File: config.mk
export PLATFORM = ihp-sg13g2
export DESIGN_NAME = tnn_popcount_accum_act
export DESIGN_NICKNAME = d
export VERILOG_FILES = /design/src/rtl/tnn_popcount_accum_act.sv
export SDC_FILE = /design/constraint.sdc
export NUM_CORES = 1
export LEC_CHECK = 0
export BUFFER_PORTS_ARGS = -buffer_cell sg13g2_buf_2
export CORE_MARGIN = 20
export CORE_UTILIZATION = 58
export DETAILED_ROUTE_END_ITERATION = 10
export GPL_TIMING_DRIVEN = 0
export PLACE_DENSITY = 0.81
export SYNTH_ARGS = -nofsm -noshare
export SYNTH_HDL_FRONTEND = slang
export SYNTH_SLANG_ARGS = --single-unit
File: constraint.sdc
create_clock -name clk -period 2.4 [get_ports clk]
set_input_delay 0.24 -clock clk [delete_from_list [all_inputs] [get_ports clk]]
set_output_delay 0.24 -clock clk [all_outputs]
set_load 0.01 [all_outputs]
File: src/rtl/tnn_popcount_accum_act.sv
// rtl/tnn_popcount_accum_act.sv - ternary neuron popcount accumulator with threshold activation (optional TNN_ACC_SAT_EN)
module tnn_popcount_accum_act #(
    parameter int ACC_W = 10,
    parameter int TH_HI = 4,
    parameter int TH_LO = -4
) (
    input  logic                    clk,
    input  logic                    rst_n,
    input  logic [4:0]              in_pc_pos,
    input  logic [4:0]              in_pc_neg,
    input  logic                    in_last,
    input  logic                    in_valid,
    output logic                    in_ready,
    output logic [1:0]              out_trit,
    output logic signed [ACC_W-1:0] out_sum,
    output logic [7:0]              out_beats,
    output logic                    out_valid,
    input  logic                    out_ready
);

    typedef enum logic [1:0] {
        S_IDLE,
        S_ACC,
        S_OUT
    } state_t;

    localparam logic signed [ACC_W-1:0] TH_HI_W = ACC_W'(TH_HI);
    localparam logic signed [ACC_W-1:0] TH_LO_W = ACC_W'(TH_LO);

    state_t                  state;
    state_t                  state_next;
    logic signed [ACC_W-1:0] acc;
    logic signed [ACC_W-1:0] acc_sum;
    logic [7:0]              beat_cnt;
    logic [7:0]              beat_cnt_inc;
    logic signed [5:0]       delta;
    logic [1:0]              trit_next;
    logic                    accept;
    logic                    done;

    assign in_ready  = (state != S_OUT);
    assign out_valid = (state == S_OUT);
    assign accept    = in_valid & in_ready;
    assign done      = out_valid & out_ready;

    // Six bits hold the full -31..+31 difference of two unclamped 5-bit counts.
    assign delta = $signed({1'b0, in_pc_pos}) - $signed({1'b0, in_pc_neg});

`ifdef TNN_ACC_SAT_EN
    localparam logic signed [ACC_W:0] SAT_MAX = (ACC_W+1)'((2 ** (ACC_W - 1)) - 1);
    localparam logic signed [ACC_W:0] SAT_MIN = (ACC_W+1)'(-(2 ** (ACC_W - 1)));

    logic signed [ACC_W:0] acc_wide;

    assign acc_wide = (ACC_W+1)'(acc) + (ACC_W+1)'(delta);

    always_comb begin
        acc_sum = acc_wide[ACC_W-1:0];
        if (acc_wide > SAT_MAX) begin
            acc_sum = SAT_MAX[ACC_W-1:0];
        end else if (acc_wide < SAT_MIN) begin
            acc_sum = SAT_MIN[ACC_W-1:0];
        end
    end
`else
    assign acc_sum = acc + ACC_W'(delta);
`endif

    assign beat_cnt_inc = (beat_cnt == 8'hFF) ? beat_cnt : 8'(beat_cnt + 8'd1);

    always_comb begin
        trit_next = 2'b00;
        if (acc_sum >= TH_HI_W) begin
            trit_next = 2'b01;
        end else if (acc_sum <= TH_LO_W) begin
            trit_next = 2'b11;
        end
    end

    always_ff @(posedge clk or negedge rst_n) begin
        if (!rst_n) begin
            state <= S_IDLE;
        end else begin
            state <= state_next;
        end
    end

    always_comb begin
        state_next = state;
        case (state)
            S_IDLE, S_ACC: begin
                if (accept) begin
                    state_next = in_last ? S_OUT : S_ACC;
                end
            end
            S_OUT: begin
                if (done) begin
                    state_next = S_IDLE;
                end
            end
            default: state_next = S_IDLE;
        endcase
    end

    // Result registers hold after the handshake until the next evaluation overwrites them.
    always_ff @(posedge clk or negedge rst_n) begin
        if (!rst_n) begin
            acc       <= '0;
            beat_cnt  <= '0;
            out_trit  <= 2'b00;
            out_sum   <= '0;
            out_beats <= '0;
        end else if (accept) begin
            acc      <= acc_sum;
            beat_cnt <= beat_cnt_inc;
            if (in_last) begin
                out_sum   <= acc_sum;
                out_trit  <= trit_next;
                out_beats <= beat_cnt_inc;
            end
        end else if (done) begin
            acc      <= '0;
            beat_cnt <= '0;
        end
    end

endmodule

==> results_dict.tcl, run 1 <==
set metrics [dict create \
    dieArea_mm2 0.0162 \
    cts_setup_buffers 0 \
    p_leak_nw 166 \
    avgSynthCellArea_um2 15.1 \
    max_freq_ghz 0.498 \
    ir_drop_mv 5.05 \
    grt_pass1_wl_mm 13.6 \
    pin_count 37 \
    p_per_area_mw_per_mm2 454 \
    final.min_clock_period_ns 2.01 \
    slew_viol_final 0 \
    required_ns 2.52 \
    cap_violations 0 \
    n_tap_cell 0 \
    status "finished clean" \
    slew_headroom_pct 86.1 \
    drive_above_1_share_pct 14.7 \
    antenna_found_initial 0 \
    clock_latency_ns 0.23 \
    core_area_mm2 0.00722 \
    critical_path_class "reg -> reg" \
    start_util_pct 61.2 \
    grt_overflow_total 0 \
    syn_area_mm2 0.00442 \
    grt_pass1_vias 2220 \
    ys_warn_count 1 \
    yosysSeqAreaShare_pct 44.3 \
    p_sw_share_pct 27.3 \
    end_kind "flip-flop" \
    dpl.hpwl_mm 6.53 \
    cts_tree "done" \
    antenna_cells 0 \
    syn2layout_area_growth_pct 12.8 \
    crit_fanout 8 \
    fin_area_mm2 0.00499 \
    grtUsageTotal_pct 7.52 \
    ys_ff_latch 40 \
    die_h_um 127 \
    power_frac_clock_pct 12.4 \
    num-fill-cells 362 \
    postSynthCellCount 293 \
    viasPerCell 6.29 \
    switchingPower_w 0.000619 \
    chipWidth_um 127 \
    cts-hold-fix-buffers 0 \
    pwr-share-comb_pct 30.7 \
    cts-htree-levels 3 \
    worst_pin_slew_ns 0.348 \
    placed_cell_area_mm2 0.00486 \
    cts_root_buf "buf_4" \
    synth_top_area_cell "dfrbpq_1" \
    fin_crit_sh_pct 83.7 \
    ctsLongestPathBuffers 2 \
    num_rows 22 \
    seq_area_mm2 0.00196 \
    firstDrtPassIters 5 \
    drv_fanout 0 \
    drt_iter0_markers 108 \
    drc_errors 0 \
    hold_viol_final 0 \
    synth.net_count 308 \
    seqPwrFrac_pct 56.9 \
    cts_resized 0 \
    finClkSkew_ns 0.0101 \
    drt-total-wl_mm 8.31 \
    critPathArrivalTime_ns 2.13 \
    finish.net_count 370 \
    clkSinkCount 40 \
    setup_viol 0 \
    vias 2222 \
    grt_max_degree 9 \
    final.setup.tns_ns 0 \
    cp-start-kind "flip-flop" \
    antenna_left 0 \
    clk_pin_slew_worst_paths_ns 0.05 \
    yosysTopAreaCellShare_pct 44.3 \
    drt-wirelength-per-cell_um 23.5 \
    multi_input_area_mm2 0.00228 \
    ys_top_cells_by_area "dfrbpq_1 44%, o21ai_1 8.4%, nand2_1 6.2%" \
    synth_cell_types 29 \
    cts_buffers 9 \
    rsz0062_at_grt "no" \
    min_path_type "in -> reg" \
    port_buffers 36 \
    p_int_w 0.00165 \
    gp_congestion 0.471 \
]
[path summary, 6_finish.rpt]
path	startpoint	to	slack, ns	cells after the start
min in group asynchronous	rst_n	out_beats[1]	0.30	2
min reg2reg	state[1]	state[0]	0.26	1
max reg2reg	acc[1]	out_trit[0]	0.39	12
min	out_ready	beat_cnt[7]	0.18	2
max in group asynchronous	rst_n	out_beats[7]	1.55	4
max	acc[1]	out_trit[0]	0.39	12
[cells in the final DEF (no fill, tap or decap), drive strengths merged, types with 6 or more instances in the layout]
master / netlist / final
a221oi: 7 / 7
nor4: 6 / 6
and2: 10 / 10
inv: 19 / 19
buf: 9 / 69
o21ai: 41 / 41
mux2: 6 / 6
dfrbpq: 40 / 40
nand2: 39 / 39
a21oi: 24 / 24
xnor2: 16 / 16
nand2b: 12 / 12
nor2: 11 / 11
nor2b: 12 / 12
a21o: 12 / 12
[worst max-delay path: stages (launching register included)]
cell and delay (ns):
dfrbpq_1 0.21, inv_1 0.08, o21ai_1 0.11, a221oi_1 0.16, o21ai_1 0.18, nand3_1 0.15, a22oi_1 0.14, buf_8 0.12
mux2_1 0.16, xnor2_1 0.13, and4_1 0.18, nand4_1 0.14, a21o_1 0.15
[cells in the mapped netlist (all sizes together)]
master and number:
o21ai 41, dfrbpq 40, nand2 39, a21oi 24, inv 19, xnor2 16
a21o 12, nand2b 12, nor2b 12, nor2 11, and2 10, buf 9
a221oi 7, mux2 6, nor4 6, nand3 5, nor3 5, xor2 5
a22oi 3, and3 3, and4 3, nand4 2, or3 2, or2 1
[per-layer routing]
metal / vias up / global-route usage, % / routed length (um)
Metal5: - / 0 / 20
Metal4: 4 / 0 / 287
Metal3: 63 / 12.0 / 3670
Metal2: 988 / 18.9 / 4330
Metal1: 1167 / - / -
[final cells by class]
cell class | instances | share of cell area [%]
flip-flops and latches | 40 | 39.3
multi-input cells | 225 | 45.6
repair buffers | 51 | 8.73
clock buffers | 9 | 2.62
inverters | 19 | 2.07
plain buffers | 9 | 1.64
[flip-flops by register name (all words and copies together) (netlist names)]
register	cells
acc	10
beat_cnt	8
out_beats	8
out_sum	10
out_trit	2
state	2
[power by group through the flow]
stage          combinational, W  clock [W]  sequential, W
2_1_floorplan          0.000456          0        0.00130
3_3_place_gp           0.000673          0        0.00129
3_5_place_dp           0.000698          0        0.00130
4_1_cts                0.000701   0.000286        0.00129
5_1_grt                0.000776   0.000310        0.00131
6_report               0.000694   0.000281        0.00129
[through the flow]
stage	utilization [%]	power [W]	cells	setup WS, ns	hold WS, ns
6_report	69.0	0.00226	353	0.391	0.176
3_5_place_dp	67.2	0.00200	344	0.157	0.253
5_1_grt	69.0	0.00239	353	0.196	0.165
3_3_place_gp	65.7	0.00197	329	0.166	0.249
4_1_cts	69.0	0.00228	353	0.363	0.166
2_1_floorplan	-	0.00176	293	0.517	0.239
[cell families after synthesis]
kind of cell / count (synthesis) / synth area share [%]
buffers and inverters: 28 / 4.19
xor gates and xnor gates: 21 / 6.90
muxes: 6 / 2.55
DFF: 40 / 44.3
and+or+nand+nor: 111 / 22.2
AOI/OAI and AO/OA: 87 / 19.8
(Power assumes the default switching activity.)
==> run 2: changes to the inputs <==
--- a/config.mk
+++ b/config.mk
@@ -7,10 +7,10 @@
 export LEC_CHECK = 0
 export BUFFER_PORTS_ARGS = -buffer_cell sg13g2_buf_2
 export CORE_MARGIN = 20
-export CORE_UTILIZATION = 58
+export CORE_UTILIZATION = 52
 export DETAILED_ROUTE_END_ITERATION = 10
 export GPL_TIMING_DRIVEN = 0
-export PLACE_DENSITY = 0.81
+export PLACE_DENSITY = 0.76
 export SYNTH_ARGS = -nofsm -noshare
 export SYNTH_HDL_FRONTEND = slang
 export SYNTH_SLANG_ARGS = --single-unit
==> constraint.sdc (replaced) <==
create_clock -name clk -period 1.8 [get_ports clk]
set_input_delay 0.18 -clock clk [delete_from_list [all_inputs] [get_ports clk]]
set_output_delay 0.18 -clock clk [all_outputs]
set_load 0.01 [all_outputs]
==> results_dict.tcl, run 2 (synthesized netlist as in run 1, its figures left out) <==
set metrics [dict create \
    cts_root_buf "buf_4" \
    cts-htree-levels 3 \
    power_w 0.00320 \
    dpl.hpwl_mm 6.61 \
    num_rows 23 \
    slowest_stage "a221oi_1" \
    grtUsagemetal4_pct 0 \
    clkSinkCount 40 \
    antenna_found_initial 0 \
    dieArea_mm2 0.0175 \
    busiest_layer "Metal2" \
    drive_above_1_share_pct 17.5 \
    drc_errors 0 \
    final_cell_mix "46 x buf_1, 41 x o21ai_1, 37 x dfrbpq_1, 37 x buf_2, 36 x nand2_1" \
    vias 2302 \
    status "complete, but fails checks" \
    hold_viol_final 0 \
    cts-hold-fix-buffers 0 \
    ctsLongestPathBuffers 2 \
    fin_crit_sh_pct 102 \
    pin_count 37 \
    syn2layout_area_growth_pct 18.3 \
    whs_endpoint "beat_cnt[7]" \
    viasPerCell 6.11 \
    crit-reg2reg-launch "acc[0]" \
    max_freq_ghz 0.546 \
    final.setup.tns_ns -0.0564 \
    firstDrtPassIters 4 \
    slew_headroom_pct 89.8 \
    p_per_area_mw_per_mm2 611 \
    setup_ws_ns -0.0319 \
    layout_commonest_cell "buf_1" \
    antenna_left 0 \
    metal3_usage_pct 11.7 \
    grt_max_degree 9 \
    critical_path_class "in -> reg" \
    hp-start "out_ready" \
    crit_fanout 7 \
    port_buffers 36 \
    final.min_clock_period_ns 1.83 \
    die_h_um 132 \
    timing.rr.end "out_trit[0]" \
    antenna_cells 0 \
    clk_pin_slew_worst_paths_ns 0.04 \
    final_cells 377 \
    clock_latency_ns 0.22 \
    gp_congestion 0.496 \
    drt_iter0_markers 84 \
    n_tap_cell 0 \
    start_util_pct 55.5 \
    slew_viol_final 0 \
    dp.cells 343 \
    holdPathStages 2 \
    fin_area_mm2 0.00523 \
    pre_cts_ws_ns -0.354 \
    placed_cell_area_mm2 0.00485 \
    critPathMaxStageDelay_ns 0.20 \
    p_leak_nw 199 \
    grtUsageTotal_pct 7.27 \
    finish.net_count 394 \
    cp-start-kind "input port" \
    setup_viol 2 \
    cts_buffers 9 \
    reg.largest.list "acc (10), out_sum (10)" \
    drt-wirelength-per-cell_um 23.3 \
    rrSetupSlack_ns 0 \
    min_path_type "in -> reg" \
    r2r_cells 14 \
    finClkSkew_ns 0.00449 \
    required_ns 1.91 \
    startpoint "in_pc_pos[0]" \
    chipWidth_um 132 \
    end_kind "flip-flop" \
    grt_util_metal2_pct 18.2 \
    core_area_mm2 0.00797 \
    cts_tree "done" \
    drt-total-wl_mm 8.80 \
    ir_drop_mv 4.76 \
    drv_fanout 0 \
    worst_pin_slew_ns 0.257 \
    worstPathCellList "buf_2 -> nand2b_2 -> a221oi_1 -> or3_1 -> a21oi_1 -> nor3_1 -> a22oi_1 -> buf_8 -> and3_1 -> nor2_1 -> xor2_1 -> nand4_1 -> a21o_1" \
    violations "negative setup slack" \
    rsz0062_at_grt "yes" \
    grt_pass1_vias 2338 \
    cap_violations 0 \
    grt_overflow_total 0 \
    critPathArrivalTime_ns 1.94 \
    grt_pass1_wl_mm 14.4 \
]
run 2: changes by cell type in the layout (fill, tap and decap cells not counted), sizes merged:
cell | previous run | this run
buf | 69 | 93
run 2: per-layer routing:
| metal | wire length, um | up-vias |
|---|---|---|
| Metal5 | 0 | - |
| Metal4 | 243 | 0 |
| Metal3 | 3780 | 41 |
| Metal2 | 4770 | 1045 |
| Metal1 | - | 1216 |
run 2: worst max-delay path: cells and delay by family:
| family | cells | cell delay, ns |
|---|---|---|
| simple gates | 6 | 0.84 |
| compound gates | 4 | 0.56 |
| xor+xnor | 1 | 0.17 |
| buf+inv | 2 | 0.19 |
run 2: area by class of cell:
type	instances	area [um2]
fillers	420	2740
flip-flops and latches	40	1970
multi-input cells	225	2330
clock buffers	9	131
inverters	19	114
plain buffers	8	74.4
repair buffers	76	619
run 2: power breakdown:
| group | switching (W) | total [W] | internal, W |
|---|---|---|---|
| Clock | 0.000192 | 0.000375 | 0.000183 |
| Combinational | 0.000566 | 0.00110 | 0.000530 |
| Sequential | 0.000140 | 0.00173 | 0.00159 |
run 2: per-stage QoR:
step / util (%) / hold slack, ns
after global routing: 65.6 / 0.109
final: 65.6 / 0.124
after global placement: 59.5 / 0.249
after floorplan: - / 0.239
after detailed placement: 60.8 / 0.263
after CTS: 65.4 / 0.112
run 2: timing repair:
item                       in CTS  in global routing
gates resized for setup        13                  3
hold endpoints to repair        0                  0
setup endpoints to repair       5                 12
pin swaps                      12                  7
setup buffers                  25                  4
run 2: worst max-delay path by stage:
stage / cells past startpoint / end / slack [ns]
after floorplan: 12 / out_trit[0] / 0.002
after global placement: 13 / out_trit[0] / -0.36
after detailed placement: 13 / out_trit[1] / -0.35
after CTS: 13 / out_trit[1] / -0.005
after global routing: 14 / out_trit[0] / -0.19
final: 13 / out_trit[0] / -0.03
==> run 3: changes to the inputs <==
--- a/config.mk
+++ b/config.mk
@@ -10,7 +10,8 @@
 export CORE_UTILIZATION = 52
 export DETAILED_ROUTE_END_ITERATION = 10
 export GPL_TIMING_DRIVEN = 0
-export PLACE_DENSITY = 0.76
+export PLACE_DENSITY_LB_ADDON = 0.25
+export SKIP_CTS_REPAIR_TIMING = 1
 export SYNTH_ARGS = -nofsm -noshare
 export SYNTH_HDL_FRONTEND = slang
 export SYNTH_SLANG_ARGS = --single-unit
==> results_dict.tcl, run 3 (synthesized netlist as in run 1, its figures left out) <==
set metrics [dict create \
    fin_area_mm2 0.00510 \
    setup_viol 2 \
    drc_errors 0 \
    slew_viol_final 0 \
    status "complete, but fails checks" \
    cts_root_buf "buf_4" \
    num_rows 23 \
    dpl.hpwl_mm 6.81 \
    cts_buffers 9 \
    die_h_um 132 \
    min_path_type "in -> reg" \
    cts-htree-levels 3 \
    p_per_area_mw_per_mm2 614 \
    finish.net_count 378 \
    vias 2236 \
    finClkSkew_ns 0.00441 \
    antenna_found_initial 0 \
    crit_fanout 8 \
    slew_headroom_pct 88.0 \
    grtUsageTotal_pct 7.06 \
    gp_congestion 0.486 \
    ctsLongestPathBuffers 2 \
    antenna_left 0 \
    required_ns 1.92 \
    drt_iter0_markers 91 \
    port_buffers 36 \
    reg.largest.list "acc (10), out_sum (10)" \
    clkSinkCount 40 \
    drt-total-wl_mm 8.77 \
    metal3_usage_pct 11.1 \
    antenna_cells 0 \
    cap_violations 0 \
    end_kind "flip-flop" \
    critPathArrivalTime_ns 1.99 \
    pin_count 37 \
    viasPerCell 6.19 \
    setup_ws_ns -0.0743 \
    rsz0062_at_grt "yes" \
    p_leak_nw 202 \
    start_util_pct 55.5 \
    core_area_mm2 0.00797 \
    drive_above_1_share_pct 18.8 \
    cts_tree "done" \
    max_freq_ghz 0.534 \
    drv_fanout 0 \
    grt_max_degree 9 \
    grtUsagemetal4_pct 0 \
    grt_util_metal2_pct 17.9 \
    final.setup.tns_ns -0.138 \
    num-fill-cells 448 \
    clk_pin_slew_worst_paths_ns 0.04 \
    grt_overflow_total 0 \
    layout_commonest_cell "o21ai_1" \
    dp.cells 344 \
    syn2layout_area_growth_pct 15.4 \
    final_cells 361 \
    final.min_clock_period_ns 1.87 \
    hold_viol_final 0 \
    seq_area_mm2 0.00197 \
    chipWidth_um 132 \
    holdWs_ns 0.114 \
    multi_input_area_mm2 0.00231 \
    final_cell_mix "41 x o21ai_1, 39 x buf_2, 38 x nand2_1" \
    drt-wirelength-per-cell_um 24.3 \
    critical_path_class "reg -> reg" \
    cp-start-kind "flip-flop" \
    n_tap_cell 0 \
    violations "negative setup slack" \
    grt_pass1_vias 2239 \
    ir_drop_mv 4.16 \
    dieArea_mm2 0.0175 \
    worst_pin_slew_ns 0.302 \
    grt_pass1_wl_mm 13.7 \
    fin_crit_sh_pct 104 \
    firstDrtPassIters 4 \
    clock_latency_ns 0.23 \
    busiest_layer "Metal2" \
    placed_cell_area_mm2 0.00486 \
]
-- run 3: final timing paths --
| check | start | endpoint | slack [ns] | depth (start not counted) |
|---|---|---|---|---|
| max in group asynchronous | rst_n | out_sum[8] | 0.99 | 4 |
| max reg2reg | acc[0] | out_trit[0] | -0.07 | 13 |
| max | acc[0] | out_trit[0] | -0.07 | 13 |
| min in group asynchronous | rst_n | beat_cnt[2] | 0.24 | 2 |
| min reg2reg | state[1] | state[0] | 0.26 | 1 |
| min | out_ready | beat_cnt[7] | 0.11 | 2 |
-- run 3: area by class of cell --
| type | count | area share, % |
|---|---|---|
| clock buffer | 9 | 2.56 |
| inverter | 19 | 2.17 |
| multi-input combinational | 225 | 45.3 |
| sequential | 40 | 38.5 |
| timing repair buffer | 60 | 9.92 |
| buffer | 8 | 1.46 |
-- run 3: where the power goes --
part,internal [W],switching [W]
logic,0.000476,0.000548
clock network,0.000183,0.000191
registers,0.00159,0.000143
total,0.00225,0.000882
-- run 3: per-layer routing --
layer / vias to the layer above / routed length, um
Metal1: 1184 / -
Metal2: 1020 / 4880
Metal3: 32 / 3750
Metal4: 0 / 134
Metal5: - / 0
-- run 3: stage by stage --
stage	util, %	power [W]	setup WS, ns
global route	64.0	0.00330	-0.256
global placement	59.5	0.00263	-0.328
detailed placement	60.9	0.00268	-0.362
floorplan	-	0.00234	0.00241
finish	64.0	0.00313	-0.0743
CTS	62.6	0.00306	-0.260
-- run 3: worst max-delay path, cell delays in order (launching register included) --
cell and delay (ns):
dfrbpq_2 0.20, inv_2 0.07, o21ai_1 0.06, a221oi_1 0.24, buf_1 0.13, nand2_1 0.09
nand3_1 0.08, a22oi_1 0.09, buf_8 0.11, nor4_1 0.17, nor2_2 0.09, xor2_1 0.13
nand4_1 0.16, a21o_1 0.13
